File: config.mk
export PLATFORM = ihp-sg13g2
export DESIGN_NAME = wb_port_arbiter
export DESIGN_NICKNAME = d
export VERILOG_FILES = /design/src/rtl/wb_pkg.sv /design/src/rtl/wb_pend_queue.sv /design/src/rtl/wb_port_arbiter.sv
export SDC_FILE = /design/constraint.sdc
export NUM_CORES = 1
export LEC_CHECK = 0
export BUFFER_PORTS_ARGS = -buffer_cell sg13g2_buf_2
export CAP_MARGIN = 25
export CORE_MARGIN = 20
export CORE_UTILIZATION = 25
export CTS_BUF_LIST = sg13g2_buf_4 sg13g2_buf_8
export DETAILED_ROUTE_END_ITERATION = 7
export PLACE_DENSITY = 0.53
export SETUP_SLACK_MARGIN = 0.4
export SYNTH_ARGS = -nofsm -noshare
export SYNTH_HDL_FRONTEND = slang
export SYNTH_SLANG_ARGS = --single-unit
export TNS_END_PERCENT = 5
File: constraint.sdc
create_clock -name clk -period 1.3 [get_ports clk]
set_clock_uncertainty 0.05 [all_clocks]
set_input_delay 0.195 -clock clk [delete_from_list [all_inputs] [get_ports clk]]
set_output_delay 0.195 -clock clk [all_outputs]
set_load 0.03 [all_outputs]
File: src/rtl/wb_pkg.sv
// Shared types and helpers for the register-file writeback port arbiter.
// The entry layout fixes XLEN/TAG_W; the arbiter's parameters default to these.
package wb_pkg;

    localparam int         WB_XLEN  = 32;
    localparam int         WB_TAG_W = 4;
    localparam logic [4:0] RD_ZERO  = 5'd0;

    typedef struct packed {
        logic                valid;
        logic [4:0]          rd;
        logic [WB_TAG_W-1:0] tag;
        logic [WB_XLEN-1:0]  data;
    } wb_entry_t;

    // a_tag is older than b_tag when b_tag is ahead by less than half the tag space.
    function automatic logic is_older(input logic [WB_TAG_W-1:0] a_tag,
                                      input logic [WB_TAG_W-1:0] b_tag);
        logic [WB_TAG_W-1:0] diff;
        diff = b_tag - a_tag;
        return (diff != '0) && !diff[WB_TAG_W-1];
    endfunction

endpackage

File: src/rtl/wb_pend_queue.sv
// In-order circular buffer of pending ALU writebacks, with an rd/tag
// match-and-clear squash port that also covers the entry being pushed.
module wb_pend_queue
    import wb_pkg::*;
#(
    parameter int DEPTH = 4
) (
    input  logic                   clk,
    input  logic                   rst_n,
    input  logic                   i_flush,
    input  logic                   i_push,
    input  wb_entry_t              i_pushEntry,
    input  logic                   i_pop,
    input  logic                   i_sqVld,
    input  logic [4:0]             i_sqRd,
    input  logic [WB_TAG_W-1:0]    i_sqTag,
    output wb_entry_t              o_head,
    output logic [$clog2(DEPTH):0] o_cnt
);

    localparam int PTR_W = $clog2(DEPTH);
    localparam int CNT_W = PTR_W + 1;

    wb_entry_t        r_mem [DEPTH];
    logic [PTR_W-1:0] r_wrPtr;
    logic [PTR_W-1:0] r_rdPtr;
    logic [CNT_W-1:0] r_cnt;
    wb_entry_t        w_pushEntry;

    always_comb begin
        w_pushEntry = i_pushEntry;
        if (i_sqVld && (i_pushEntry.rd == i_sqRd) && is_older(i_pushEntry.tag, i_sqTag)) begin
            w_pushEntry.valid = 1'b0;
        end
    end

    // Squashed entries keep their slot; the arbiter pops them without writing.
    always_ff @(posedge clk or negedge rst_n) begin
        if (!rst_n) begin
            r_wrPtr <= '0;
            r_rdPtr <= '0;
            r_cnt   <= '0;
            for (int i = 0; i < DEPTH; i++) begin
                r_mem[i] <= '0;
            end
        end else if (i_flush) begin
            r_wrPtr <= '0;
            r_rdPtr <= '0;
            r_cnt   <= '0;
            for (int i = 0; i < DEPTH; i++) begin
                r_mem[i].valid <= 1'b0;
            end
        end else begin
            for (int i = 0; i < DEPTH; i++) begin
                if (i_sqVld && r_mem[i].valid && (r_mem[i].rd == i_sqRd) &&
                    is_older(r_mem[i].tag, i_sqTag)) begin
                    r_mem[i].valid <= 1'b0;
                end
            end
            if (i_push) begin
                r_mem[r_wrPtr] <= w_pushEntry;
                r_wrPtr        <= r_wrPtr + 1'b1;
            end
            if (i_pop) begin
                r_rdPtr <= r_rdPtr + 1'b1;
            end
            r_cnt <= r_cnt + CNT_W'(i_push) - CNT_W'(i_pop);
        end
    end

    assign o_head = r_mem[r_rdPtr];
    assign o_cnt  = r_cnt;

    a_noOverflow: assert property (@(posedge clk) disable iff (!rst_n)
        !(i_push && !i_pop && (r_cnt == CNT_W'(DEPTH))));

endmodule

File: src/rtl/wb_port_arbiter.sv
// Owns the regfile write port: load returns always win, colliding ALU results
// wait in an in-order queue, and stale queued results are squashed by age tag.
module wb_port_arbiter
    import wb_pkg::*;
#(
    parameter int XLEN  = WB_XLEN,
    parameter int DEPTH = 4,
    parameter int TAG_W = WB_TAG_W
) (
    input  logic                   clk,
    input  logic                   rst_n,
    input  logic                   flush,
    input  logic                   alu_vld,
    output logic                   alu_rdy,
    input  logic [4:0]             alu_rd,
    input  logic [XLEN-1:0]        alu_data,
    input  logic [TAG_W-1:0]       alu_tag,
    input  logic                   ld_vld,
    input  logic [4:0]             ld_rd,
    input  logic [XLEN-1:0]        ld_data,
    input  logic [TAG_W-1:0]       ld_tag,
    output logic                   rf_we,
    output logic [4:0]             rf_waddr,
    output logic [XLEN-1:0]        rf_wdata,
    output logic [$clog2(DEPTH):0] q_cnt
);

    localparam int CNT_W = $clog2(DEPTH) + 1;

    logic             w_aluAcc;
    logic             w_qEmpty;
    logic             w_push;
    logic             w_pop;
    logic             w_sqVld;
    logic             w_nextWe;
    logic [4:0]       w_nextAddr;
    logic [XLEN-1:0]  w_nextData;
    logic [CNT_W-1:0] w_cnt;
    wb_entry_t        w_head;
    wb_entry_t        w_aluEntry;

    // Ready comes from the registered count, so a full queue never pushes.
    assign alu_rdy    = (w_cnt != CNT_W'(DEPTH));
    assign w_aluAcc   = alu_vld && alu_rdy && !flush;
    assign w_qEmpty   = (w_cnt == '0);
    assign w_sqVld    = ld_vld && (ld_rd != RD_ZERO);
    assign w_aluEntry = '{valid: 1'b1, rd: alu_rd, tag: alu_tag, data: alu_data};
    assign q_cnt      = w_cnt;

    wb_pend_queue #(
        .DEPTH(DEPTH)
    ) u_queue (
        .clk        (clk),
        .rst_n      (rst_n),
        .i_flush    (flush),
        .i_push     (w_push),
        .i_pushEntry(w_aluEntry),
        .i_pop      (w_pop),
        .i_sqVld    (w_sqVld),
        .i_sqRd     (ld_rd),
        .i_sqTag    (ld_tag),
        .o_head     (w_head),
        .o_cnt      (w_cnt)
    );

    always_comb begin
        w_nextWe   = 1'b0;
        w_nextAddr = rf_waddr;
        w_nextData = rf_wdata;
        w_push     = 1'b0;
        w_pop      = 1'b0;
        if (ld_vld) begin
            w_nextWe   = (ld_rd != RD_ZERO);
            w_nextAddr = ld_rd;
            w_nextData = ld_data;
            w_push     = w_aluAcc;
        end else if (!w_qEmpty) begin
            w_pop      = 1'b1;
            w_nextWe   = w_head.valid && (w_head.rd != RD_ZERO);
            w_nextAddr = w_head.rd;
            w_nextData = w_head.data;
            w_push     = w_aluAcc;
        end else if (w_aluAcc) begin
            w_nextWe   = (alu_rd != RD_ZERO);
            w_nextAddr = alu_rd;
            w_nextData = alu_data;
        end
    end

    always_ff @(posedge clk or negedge rst_n) begin
        if (!rst_n) begin
            rf_we    <= 1'b0;
            rf_waddr <= '0;
            rf_wdata <= '0;
        end else begin
            rf_we    <= w_nextWe;
            rf_waddr <= w_nextAddr;
            rf_wdata <= w_nextData;
        end
    end

endmodule
==> results of run 1 <==
==> sequential cells by signal, summed over array words and instances, names as in the netlist <==
| register | count |
|---|---|
| u_queue.r_rdPtr | 2 |
| u_queue.r_mem | 168 |
| rf_wdata | 32 |
| u_queue.r_wrPtr | 2 |
| u_queue.o_cnt | 3 |
| rf_waddr | 5 |
| rf_we | 1 |
==> critical path, delay by kind of cell (launching register included) <==
kind                   cells  cell delay, ns
multiplexers               1            0.15
AND/OR/NAND/NOR            3            0.39
flip-flops                 1            0.20
AO/OA/AOI/OAI              1            0.08
buffers and inverters      2            0.21
==> what timing repair did <==
action / 4_1_cts / 5_1_grt
pin swaps: 7 / 8
setup buffers: 13 / 5
resized for setup: 35 / 37
endpoints found under the setup margin: 216 / 223
==> final cells by class <==
class,instances,area (um2)
clock buffers,33,778
multi-input cells,599,8170
inverters,10,54.4
clock inverters,2,12.7
flip-flops and latches,213,10400
fillers,5021,54000
repair buffers,320,3750
==> kinds of logic (layout without fill, tap and decap cells) <==
group           after synthesis  in the layout  synth area share [%]
buf+inv                      84            365                  6.06
flops                       213            213                  53.1
simple gates                215            215                  8.89
xor+xnor                     35             35                  2.58
compound gates              150            150                  7.19
mux                         199            199                  22.2
==> layer usage <==
metal | track usage, % | up-vias | routed length (um)
Metal4 | 0.00416 | 0 | 182
Metal3 | 9.46 | 25 | 20600
Metal1 | - | 3944 | -
Metal5 | 0 | - | 0
Metal2 | 12.0 | 3535 | 21600
==> path summary, 6_finish.rpt <==
path                                       to              from  depth (start not counted)  slack (ns)
min reg2reg                      rf_wdata[31]      rf_wdata[31]                          2        0.23
max                        u_queue.r_mem[151]  u_queue.o_cnt[2]                          7        0.09
max in group asynchronous   u_queue.r_mem[88]             rst_n                          3        0.59
min                        u_queue.r_mem[160]        alu_tag[2]                          3        0.08
max reg2reg                u_queue.r_mem[151]  u_queue.o_cnt[2]                          7        0.09
min in group asynchronous   u_queue.r_mem[78]             rst_n                          2        0.30
==> power breakdown <==
part           internal, mW  switching (mW)
clock network          1.88            1.67
logic                  1.48            1.16
registers              10.3           0.408
total                  13.6            3.24
==> synth_stat cells <==
cell / count / share of area [%]
nor2_2: 1 / 0.055
nor4_1: 4 / 0.22
and4_1: 1 / 0.074
nand3_1: 5 / 0.23
nand4_1: 5 / 0.28
buf_8: 10 / 1.2
nor2b_1: 13 / 0.60
nand3b_1: 4 / 0.26
nor3_1: 13 / 0.60
inv_1: 10 / 0.28
and3_1: 1 / 0.065
nor3_2: 1 / 0.083
xor2_1: 19 / 1.4
o21ai_1: 63 / 2.9
buf_1: 16 / 0.59
nand2_1: 129 / 4.8
mux2_1: 161 / 15
a21o_1: 2 / 0.13
mux4_1: 38 / 7.4
and2_1: 1 / 0.046
a21oi_1: 76 / 3.5
a21oi_2: 2 / 0.15
or2_1: 2 / 0.092
buf_2: 29 / 1.3
nand2b_1: 16 / 0.74
and3_2: 1 / 0.065
a221oi_1: 6 / 0.44
dfrbpq_1: 213 / 53
buf_4: 11 / 0.81
buf_16: 8 / 1.8
xnor2_1: 16 / 1.2
nor2b_2: 2 / 0.13
nor2_1: 16 / 0.59
a22oi_1: 1 / 0.055
==> through the flow <==
stage	setup slack, ns	instances
final	0.0902	1177
after global routing	0.0195	1177
after CTS	0.0826	1172
after detailed placement	-0.0760	1124
after global placement	-0.0638	1124
after floorplan	0.0617	896
==> impl_metrics.yaml, run 1 <==
setup_path:
  crit_chain: "nand2b_1 -> a21oi_2 -> nor2b_2 -> nor2b_2 -> buf_8 -> buf_16 -> mux2_1"
  required_ns: 1.40
  crit_type: "register to register"
  crit_path_max_incr_delay_ns: 0.20
  crit_path_top_delay_cell: "dfrbpq_2"
  crit_path_frequent_cell: "nor2b_2"
  arrival_ns: 1.31
  startpoint_type: "register"
  critPathMaxFanout: 8
  endpoint_kind: "register"
sta:
  timing.hold.ws_ns: 0.0761
  grt_setup_unrepaired: "yes"
  hold_viol: 0
  clock.fmax_mhz: 827
  setup_viol: 0
  finalSetupTns_ns: 0
  final.min_clock_period_ns: 1.21
  tightest_slew_ns: 0.275
  slew_violations: 0
  slew_headroom_pct: 89.0
  period_share_pct: 93.1
  drv_fanout: 0
route:
  wirelength_um: 42400
  drt_iter0_markers: 298
  first_pass_iters: 4
  drc: 0
  wl_per_cell_um: 36.0
  viasPerCell: 6.38
  drt.antenna.violating_nets: 0
  vias: 7504
power:
  power_mw: 16.9
  peakVddDrop_mv: 8.25
  pwr_density_cell_nw_per_um2: 728
  p_leak_nw: 3530
placement:
  place.port_buffers: 128
  gp_congestion: 0.502
  dpl-instance-area_um2: 21800
  hpwl_um: 33200
yosys:
  synth_seq_area_share_pct: 53.1
  synth_warnings: 1
  synthesis.instances: 896
  ys_seq_elements: 213
  syn_nets: 983
  syn-cell-area_um2: 19700
  syn_area_per_cell_um2: 21.9
  yosysUniqueCellTypes: 34
die:
  io_pins: 129
  rows: 73
  fp.dieH_um: 320
  core_um2: 77200
  tapCellCount: 0
  fp.dieW_um: 320
  start_util_pct: 25.5
  die-area_um2: 103000
clocking:
  cts.sink_count: 213
  clk_pin_slew_ns: 0.04
  cts_made_buffers: 32
  clk_latency_ns: 0.28
  cts_root_buf: "buf_8"
  h-tree-depth: 2
  cts_max_path_buffers: 3
  tritoncts: "done"
  hold_buffers: 0
global_route:
  grt_pass1_vias: 8393
  grt_use_total_pct: 5.32
  overflow: 0
  grt_max_degree: 9
  antenna_found_initial: 0
  grt_pass1_wl_um: 62700
outcome:
  status: "finished clean"
layout:
  fin_util_pct: 30.1
  final_cell_area_um2: 23200
  drive_gt1_share_pct: 26.1
  diodes: 0
  final_nets: 1263
  area_delta_synth_final_pct: 18.0
  final_cell_mix: "dfrbpq_1 (208), buf_2 (162), mux2_1 (161)"
  layout_commonest_cell: "dfrbpq_1"
run:
  max_cap_violations: 0
min_path:
  hp-class: "primary input to register"
No activity file was read; power rests on OpenSTA's default activity.
==> run 2: changes to the inputs <==
--- a/config.mk
+++ b/config.mk
@@ -5,6 +5,7 @@
 export SDC_FILE = /design/constraint.sdc
 export NUM_CORES = 1
 export LEC_CHECK = 0
+export ABC_AREA = 1
 export BUFFER_PORTS_ARGS = -buffer_cell sg13g2_buf_2
 export CAP_MARGIN = 25
 export CORE_MARGIN = 20
==> run 2 against run 1 <==
Clock power increased by 2%. Routed wire length increased by 13%. Final area increased by 9.5%. Synthesized area increased by 1.9%. Setup slack got worse by 0.073 ns. Flip-flop and latch count unchanged. Critical path type unchanged. Largest power group unchanged.
==> impl_metrics.yaml, run 2 <==
layout:
  top_register: "u_queue.r_mem"
  seq_area_um2: 10500
  final_cell_area_um2: 25400
  fillers: 5201
  layout_commonest_cell: "dfrbpq_1"
  top_regs: "u_queue.r_mem (168), rf_wdata (32), rf_waddr (5)"
  area_delta_synth_final_pct: 26.9
  final_nets: 1725
  drive_gt1_share_pct: 25.6
  diodes: 0
  final_cell_mix: "dfrbpq_1 (204), a21oi_1 (186), o21ai_1 (184)"
  largest_reg_flops: 168
  multi_input_area_um2: 7770
sta:
  final.min_clock_period_ns: 1.28
  hold_viol: 0
  slew_headroom_pct: 90.2
  drv_fanout: 0
  clock.fmax_mhz: 780
  slew_violations: 0
  setup_viol: 0
  tightest_slew_ns: 0.246
  period_share_pct: 98.7
  grt_setup_unrepaired: "yes"
die:
  start_util_pct: 25.3
  core_um2: 79100
  io_pins: 129
  rows: 74
  fp.dieH_um: 323
  fp.dieW_um: 323
  die-area_um2: 104000
  tapCellCount: 0
route:
  wl_per_cell_um: 29.1
  drt_iter0_markers: 327
  wirelength_um: 47700
  drc: 0
  first_pass_iters: 5
  viasPerCell: 5.95
  drt.antenna.violating_nets: 0
  vias: 9758
yosys:
  yosys.area.top_type: "dfrbpq_1"
  syn_area_per_cell_um2: 15.1
  synthTopCellsByCount: "dfrbpq_1 (213), a21oi_1 (206), o21ai_1 (184), nand2_1 (179), inv_1 (163)"
  ys_seq_elements: 213
  syn_nets: 1410
  synth_seq_area_share_pct: 52.1
  syn-cell-area_um2: 20000
  synth_warnings: 1
  synth-main-ff-cell: "dfrbpq_1"
  synthDominantCellAreaShare_pct: 52.1
  synth_most_common_cell: "dfrbpq_1"
  synthesis.instances: 1323
  yosysUniqueCellTypes: 26
  synth_area_leaders: "dfrbpq_1 (52%), a21oi_1 (9.3%), o21ai_1 (8.3%)"
global_route:
  metal3_usage_pct: 10.6
  top_usage_layer: "Metal2"
  grt_pass1_wl_um: 70900
  use_metal2_pct: 13.0
  grt_pass1_vias: 10093
  overflow: 0
  grt_max_degree: 9
  antenna_found_initial: 0
  grt_use_total_pct: 5.87
  gr-usage-metal4_pct: 0.0616
placement:
  place.port_buffers: 128
  hpwl_um: 37000
  gp_congestion: 0.500
  dpl-instance-area_um2: 22900
setup_path:
  startpoint: "u_queue.o_cnt[1]"
  crit_path_max_incr_delay_ns: 0.20
  reg2reg_slack_ns: 0.02
  crit_chain: "nor2_2 -> nand2_2 -> nor2_2 -> buf_2 -> nor2_2 -> nand2b_2 -> nor2_2 -> buf_8 -> buf_2 -> nor2_1 -> a21oi_1"
  r2r-start: "u_queue.o_cnt[1]"
  endpoint: "u_queue.r_mem[78]"
  required_ns: 1.41
  cp.depth: 11
  endpoint_kind: "register"
  startpoint_type: "register"
  cp_top_family: "simple AND/OR/NAND/NOR gates"
  crit_path_frequent_cell: "nor2_2"
  crit_path_top_delay_cell: "dfrbpq_2"
  arrival_ns: 1.39
  crit_buf_inv: 3
  critPathMaxFanout: 8
  rr_worst_depth: 11
  crit_type: "register to register"
  rr_endpoint: "u_queue.r_mem[78]"
power:
  power_mw: 24.2
  p_leak_nw: 3540
  pwr_density_cell_nw_per_um2: 953
  peakVddDrop_mv: 10.6
clocking:
  tritoncts: "done"
  cts_max_path_buffers: 3
  clk_pin_slew_ns: 0.04
  cts_made_buffers: 32
  cts_root_buf: "buf_8"
  cts.sink_count: 213
  clk_latency_ns: 0.28
  h-tree-depth: 2
outcome:
  status: "finished clean"
run:
  max_cap_violations: 0
min_path:
  hp-class: "primary input to register"
-- run 2: stage by stage --
stage / TNS (ns) / cells / utilization (%) / hold slack, ns / setup WS [ns]
5_1_grt: -5.46 / 1640 / 32.1 / 0.0105 / -0.100
3_5_place_dp: -1.21 / 1579 / 28.9 / 0.229 / -0.0916
3_3_place_gp: -0.699 / 1576 / 28.9 / 0.231 / -0.0500
2_1_floorplan: 0 / 1323 / - / 0.204 / 0.00494
6_report: 0 / 1640 / 32.1 / 0.0491 / 0.0172
4_1_cts: 0 / 1629 / 30.4 / 0.0127 / 0.0176
-- run 2: logic make-up (layout without fill, tap and decap cells) --
| group | count (synthesis) | count (layout) | synth area share (%) |
|---|---|---|---|
| xor gates and xnor gates | 23 | 23 | 1.67 |
| buffers and inverters | 262 | 579 | 10.7 |
| AOI/OAI and AO/OA | 435 | 435 | 20.4 |
| DFF | 213 | 213 | 52.1 |
| and+or+nand+nor | 390 | 390 | 15.1 |
-- run 2: layout make-up --
cell class | count | share of cell area, %
multi-input combinational | 848 | 30.6
timing repair buffer | 376 | 21.5
clock inverter | 3 | 0.0642
sequential | 213 | 41.1
inverter | 167 | 3.68
clock buffer | 33 | 3.06
-- run 2: power by group --
part,switching [mW],internal [mW]
Sequential,0.915,12.4
Combinational,3.85,3.46
Clock,1.73,1.88
Total,6.49,17.7
-- run 2: worst reg2reg max path, stage by stage (launching register included) --
cell	delay, ns
dfrbpq_2	0.20
nor2_2	0.05
nand2_2	0.04
nor2_2	0.04
buf_2	0.08
nor2_2	0.12
nand2b_2	0.10
nor2_2	0.14
buf_8	0.15
buf_2	0.10
nor2_1	0.03
a21oi_1	0.06
-- run 2: routing by layer --
| metal | vias up | wire [um] |
|---|---|---|
| Metal5 | - | 0 |
| Metal4 | 0 | 786 |
| Metal3 | 141 | 23400 |
| Metal2 | 4460 | 23500 |
| Metal1 | 5157 | - |
-- run 2: worst min path at each step --
stage / startpoint / to / slack, ns / cells past startpoint
floorplan: flush / u_queue.o_cnt[0] / 0.20 / 1
global placement: rf_wdata[21] / rf_wdata[21] / 0.23 / 2
detailed placement: rf_wdata[20] / rf_wdata[20] / 0.23 / 2
CTS: alu_data[15] / u_queue.r_mem[99] / 0.01 / 3
global route: alu_data[10] / u_queue.r_mem[136] / 0.01 / 3
finish: alu_data[12] / u_queue.r_mem[138] / 0.05 / 3
-- run 2: repair_timing --
item,4_1_cts,5_1_grt
setup buffers,14,11
endpoints found under the hold margin,0,0
setup endpoints to repair,221,237
hold buffers,0,0
pin swaps,7,31
resized for setup,42,196
==> run 3: changes to the inputs <==
--- a/config.mk
+++ b/config.mk
@@ -8,7 +8,7 @@
 export ABC_AREA = 1
 export BUFFER_PORTS_ARGS = -buffer_cell sg13g2_buf_2
 export CAP_MARGIN = 25
-export CORE_MARGIN = 20
+export CORE_MARGIN = 25
 export CORE_UTILIZATION = 25
 export CTS_BUF_LIST = sg13g2_buf_4 sg13g2_buf_8
 export DETAILED_ROUTE_END_ITERATION = 7
==> run 3 against run 2 <==
Core utilization fell by 0.81 points. Cell count about the same. Sequential share of layout area grew 1.1 points. Total power is 1.5% lower.
==> impl_metrics.yaml, run 3 (same netlist as run 2, synthesis figures left out) <==
outcome:
  status: "finished clean"
power:
  swShare_pct: 27.1
  seqPwrFrac_pct: 55.6
  combPwrFrac_pct: 29.4
  p_int_mw: 17.4
  pwr_density_cell_nw_per_um2: 964
  peakVddDrop_mv: 12.3
  p_clk_share_pct: 15.0
  p_sw_mw: 6.47
  power_mw: 23.9
  p_leak_nw: 3540
placement:
  place.port_buffers: 128
  gp_congestion: 0.522
  placed_cells: 1580
  hpwl_um: 38300
layout:
  multi_input_area_um2: 7730
  largest_reg_flops: 168
  diodes: 0
  fin_cells: 1639
  top_register: "u_queue.r_mem"
  area_delta_synth_final_pct: 23.5
  seq_area_um2: 10400
  fin_util_pct: 31.3
  top_regs: "u_queue.r_mem (168), rf_wdata (32), rf_waddr (5)"
  fillers: 5296
  final_nets: 1725
  layout_commonest_cell: "dfrbpq_1"
  final_cell_mix: "dfrbpq_1 (208), a21oi_1 (188), o21ai_1 (184)"
  drive_gt1_share_pct: 24.3
setup_path:
  arrival_ns: 1.35
  crit_path_max_incr_delay_ns: 0.21
  endpoint_kind: "register"
  crit_chain: "nor2_2 -> nand2_2 -> nor2_2 -> nor2_2 -> buf_2 -> inv_4 -> nor2_2 -> buf_2 -> buf_8 -> buf_8 -> o21ai_1"
  critPathMaxFanout: 8
  crit_path_top_delay_cell: "dfrbpq_2"
  crit_path_frequent_cell: "nor2_2"
  startpoint_type: "register"
  crit_type: "register to register"
  required_ns: 1.39
route:
  viasPerCell: 5.93
  drt.antenna.violating_nets: 0
  wl_per_cell_um: 29.7
  drc: 0
  first_pass_iters: 4
  wirelength_um: 48600
  vias: 9724
  drt_iter0_markers: 401
clocking:
  cts_root_buf: "buf_8"
  cts.sink_count: 213
  cts_max_path_buffers: 3
  clk_pin_slew_ns: 0.04
  hold_buffers: 0
  tritoncts: "done"
  h-tree-depth: 2
  clk_latency_ns: 0.28
  cts_made_buffers: 32
die:
  fp.dieW_um: 333
  io_pins: 129
  core_um2: 78900
  start_util_pct: 25.4
  tapCellCount: 0
  rows: 74
  die-area_um2: 111000
  fp.dieH_um: 333
global_route:
  overflow: 0
  grt_pass1_vias: 10170
  grt_pass1_wl_um: 72400
  antenna_found_initial: 0
  grt_max_degree: 9
  grt_use_total_pct: 5.59
sta:
  slew_headroom_pct: 90.4
  tightest_slew_ns: 0.241
  grt_setup_unrepaired: "yes"
  final.min_clock_period_ns: 1.26
  clock.fmax_mhz: 796
  hold_viol: 0
  slew_violations: 0
  drv_fanout: 0
  setup_viol: 0
  period_share_pct: 96.6
min_path:
  hp-class: "primary input to register"
run:
  max_cap_violations: 0
-- run 3: changes by cell type in the layout (fill, tap and decap cells not counted), sizes merged --
cell,previous run,this run
inv,170,169
-- run 3: what timing repair did --
item | CTS | global route
setup buffers | 21 | 3
pin swaps | 7 | 28
endpoints found under the setup margin | 222 | 233
gates resized for setup | 41 | 111
-- run 3: power by group through the flow --
stage	clock, mW	sequential [mW]	combinational, mW
after global placement	0	13.3	6.35
after detailed placement	0	13.3	6.46
after CTS	3.66	13.2	6.69
after global routing	3.89	13.4	7.78
final	3.58	13.3	7.01
after floorplan	0	13.6	3.52
-- run 3: final timing paths --
check	slack [ns]	from	to	depth (start not counted)
worst max-delay path	0.04	u_queue.o_cnt[1]	u_queue.r_mem[16]	11
worst min-delay path	0.04	alu_data[30]	u_queue.r_mem[114]	3
worst max register to register	0.04	u_queue.o_cnt[1]	u_queue.r_mem[16]	11
worst min register to register	0.24	rf_wdata[23]	rf_wdata[23]	2
max in group asynchronous	0.56	rst_n	rf_waddr[2]	4
min in group asynchronous	0.21	rst_n	u_queue.r_mem[56]	2
-- run 3: worst max-delay path: cells and delay by family (launching register included) --
kind / cells / cell delay [ns]
buf+inv: 5 / 0.40
simple gates: 5 / 0.37
flops: 1 / 0.21
compound gates: 1 / 0.09
-- run 3: layout make-up --
cell class                 count  share of cell area [%]
clock buffer                  33                    3.15
clock inverter                 2                  0.0513
sequential                   213                    42.2
timing repair buffer         376                    19.6
inverter                     167                    3.77
multi-input combinational    848                    31.2
-- run 3: per-layer routing --
metal | vias to the layer above | track usage [%] | wire (um)
Metal4 | 2 | 0.0914 | 684
Metal5 | - | 0 | 3
Metal2 | 4446 | 12.7 | 24600
Metal1 | 5157 | - | -
Metal3 | 119 | 9.84 | 23300
-- run 3: metrics by stage --
| stage | setup slack (ns) | hold slack, ns | cell area, um2 | TNS [ns] |
|---|---|---|---|---|
| 6_report | 0.0442 | 0.0399 | 24700 | 0 |
| 5_1_grt | -0.0622 | 0.00902 | 24700 | -1.63 |
| 4_1_cts | 0.0363 | 0.0137 | 24000 | 0 |
| 3_5_place_dp | -0.113 | 0.232 | 22700 | -3.57 |
| 3_3_place_gp | -0.0934 | 0.230 | 22700 | -2.45 |
| 2_1_floorplan | 0.00494 | 0.204 | 20000 | 0 |
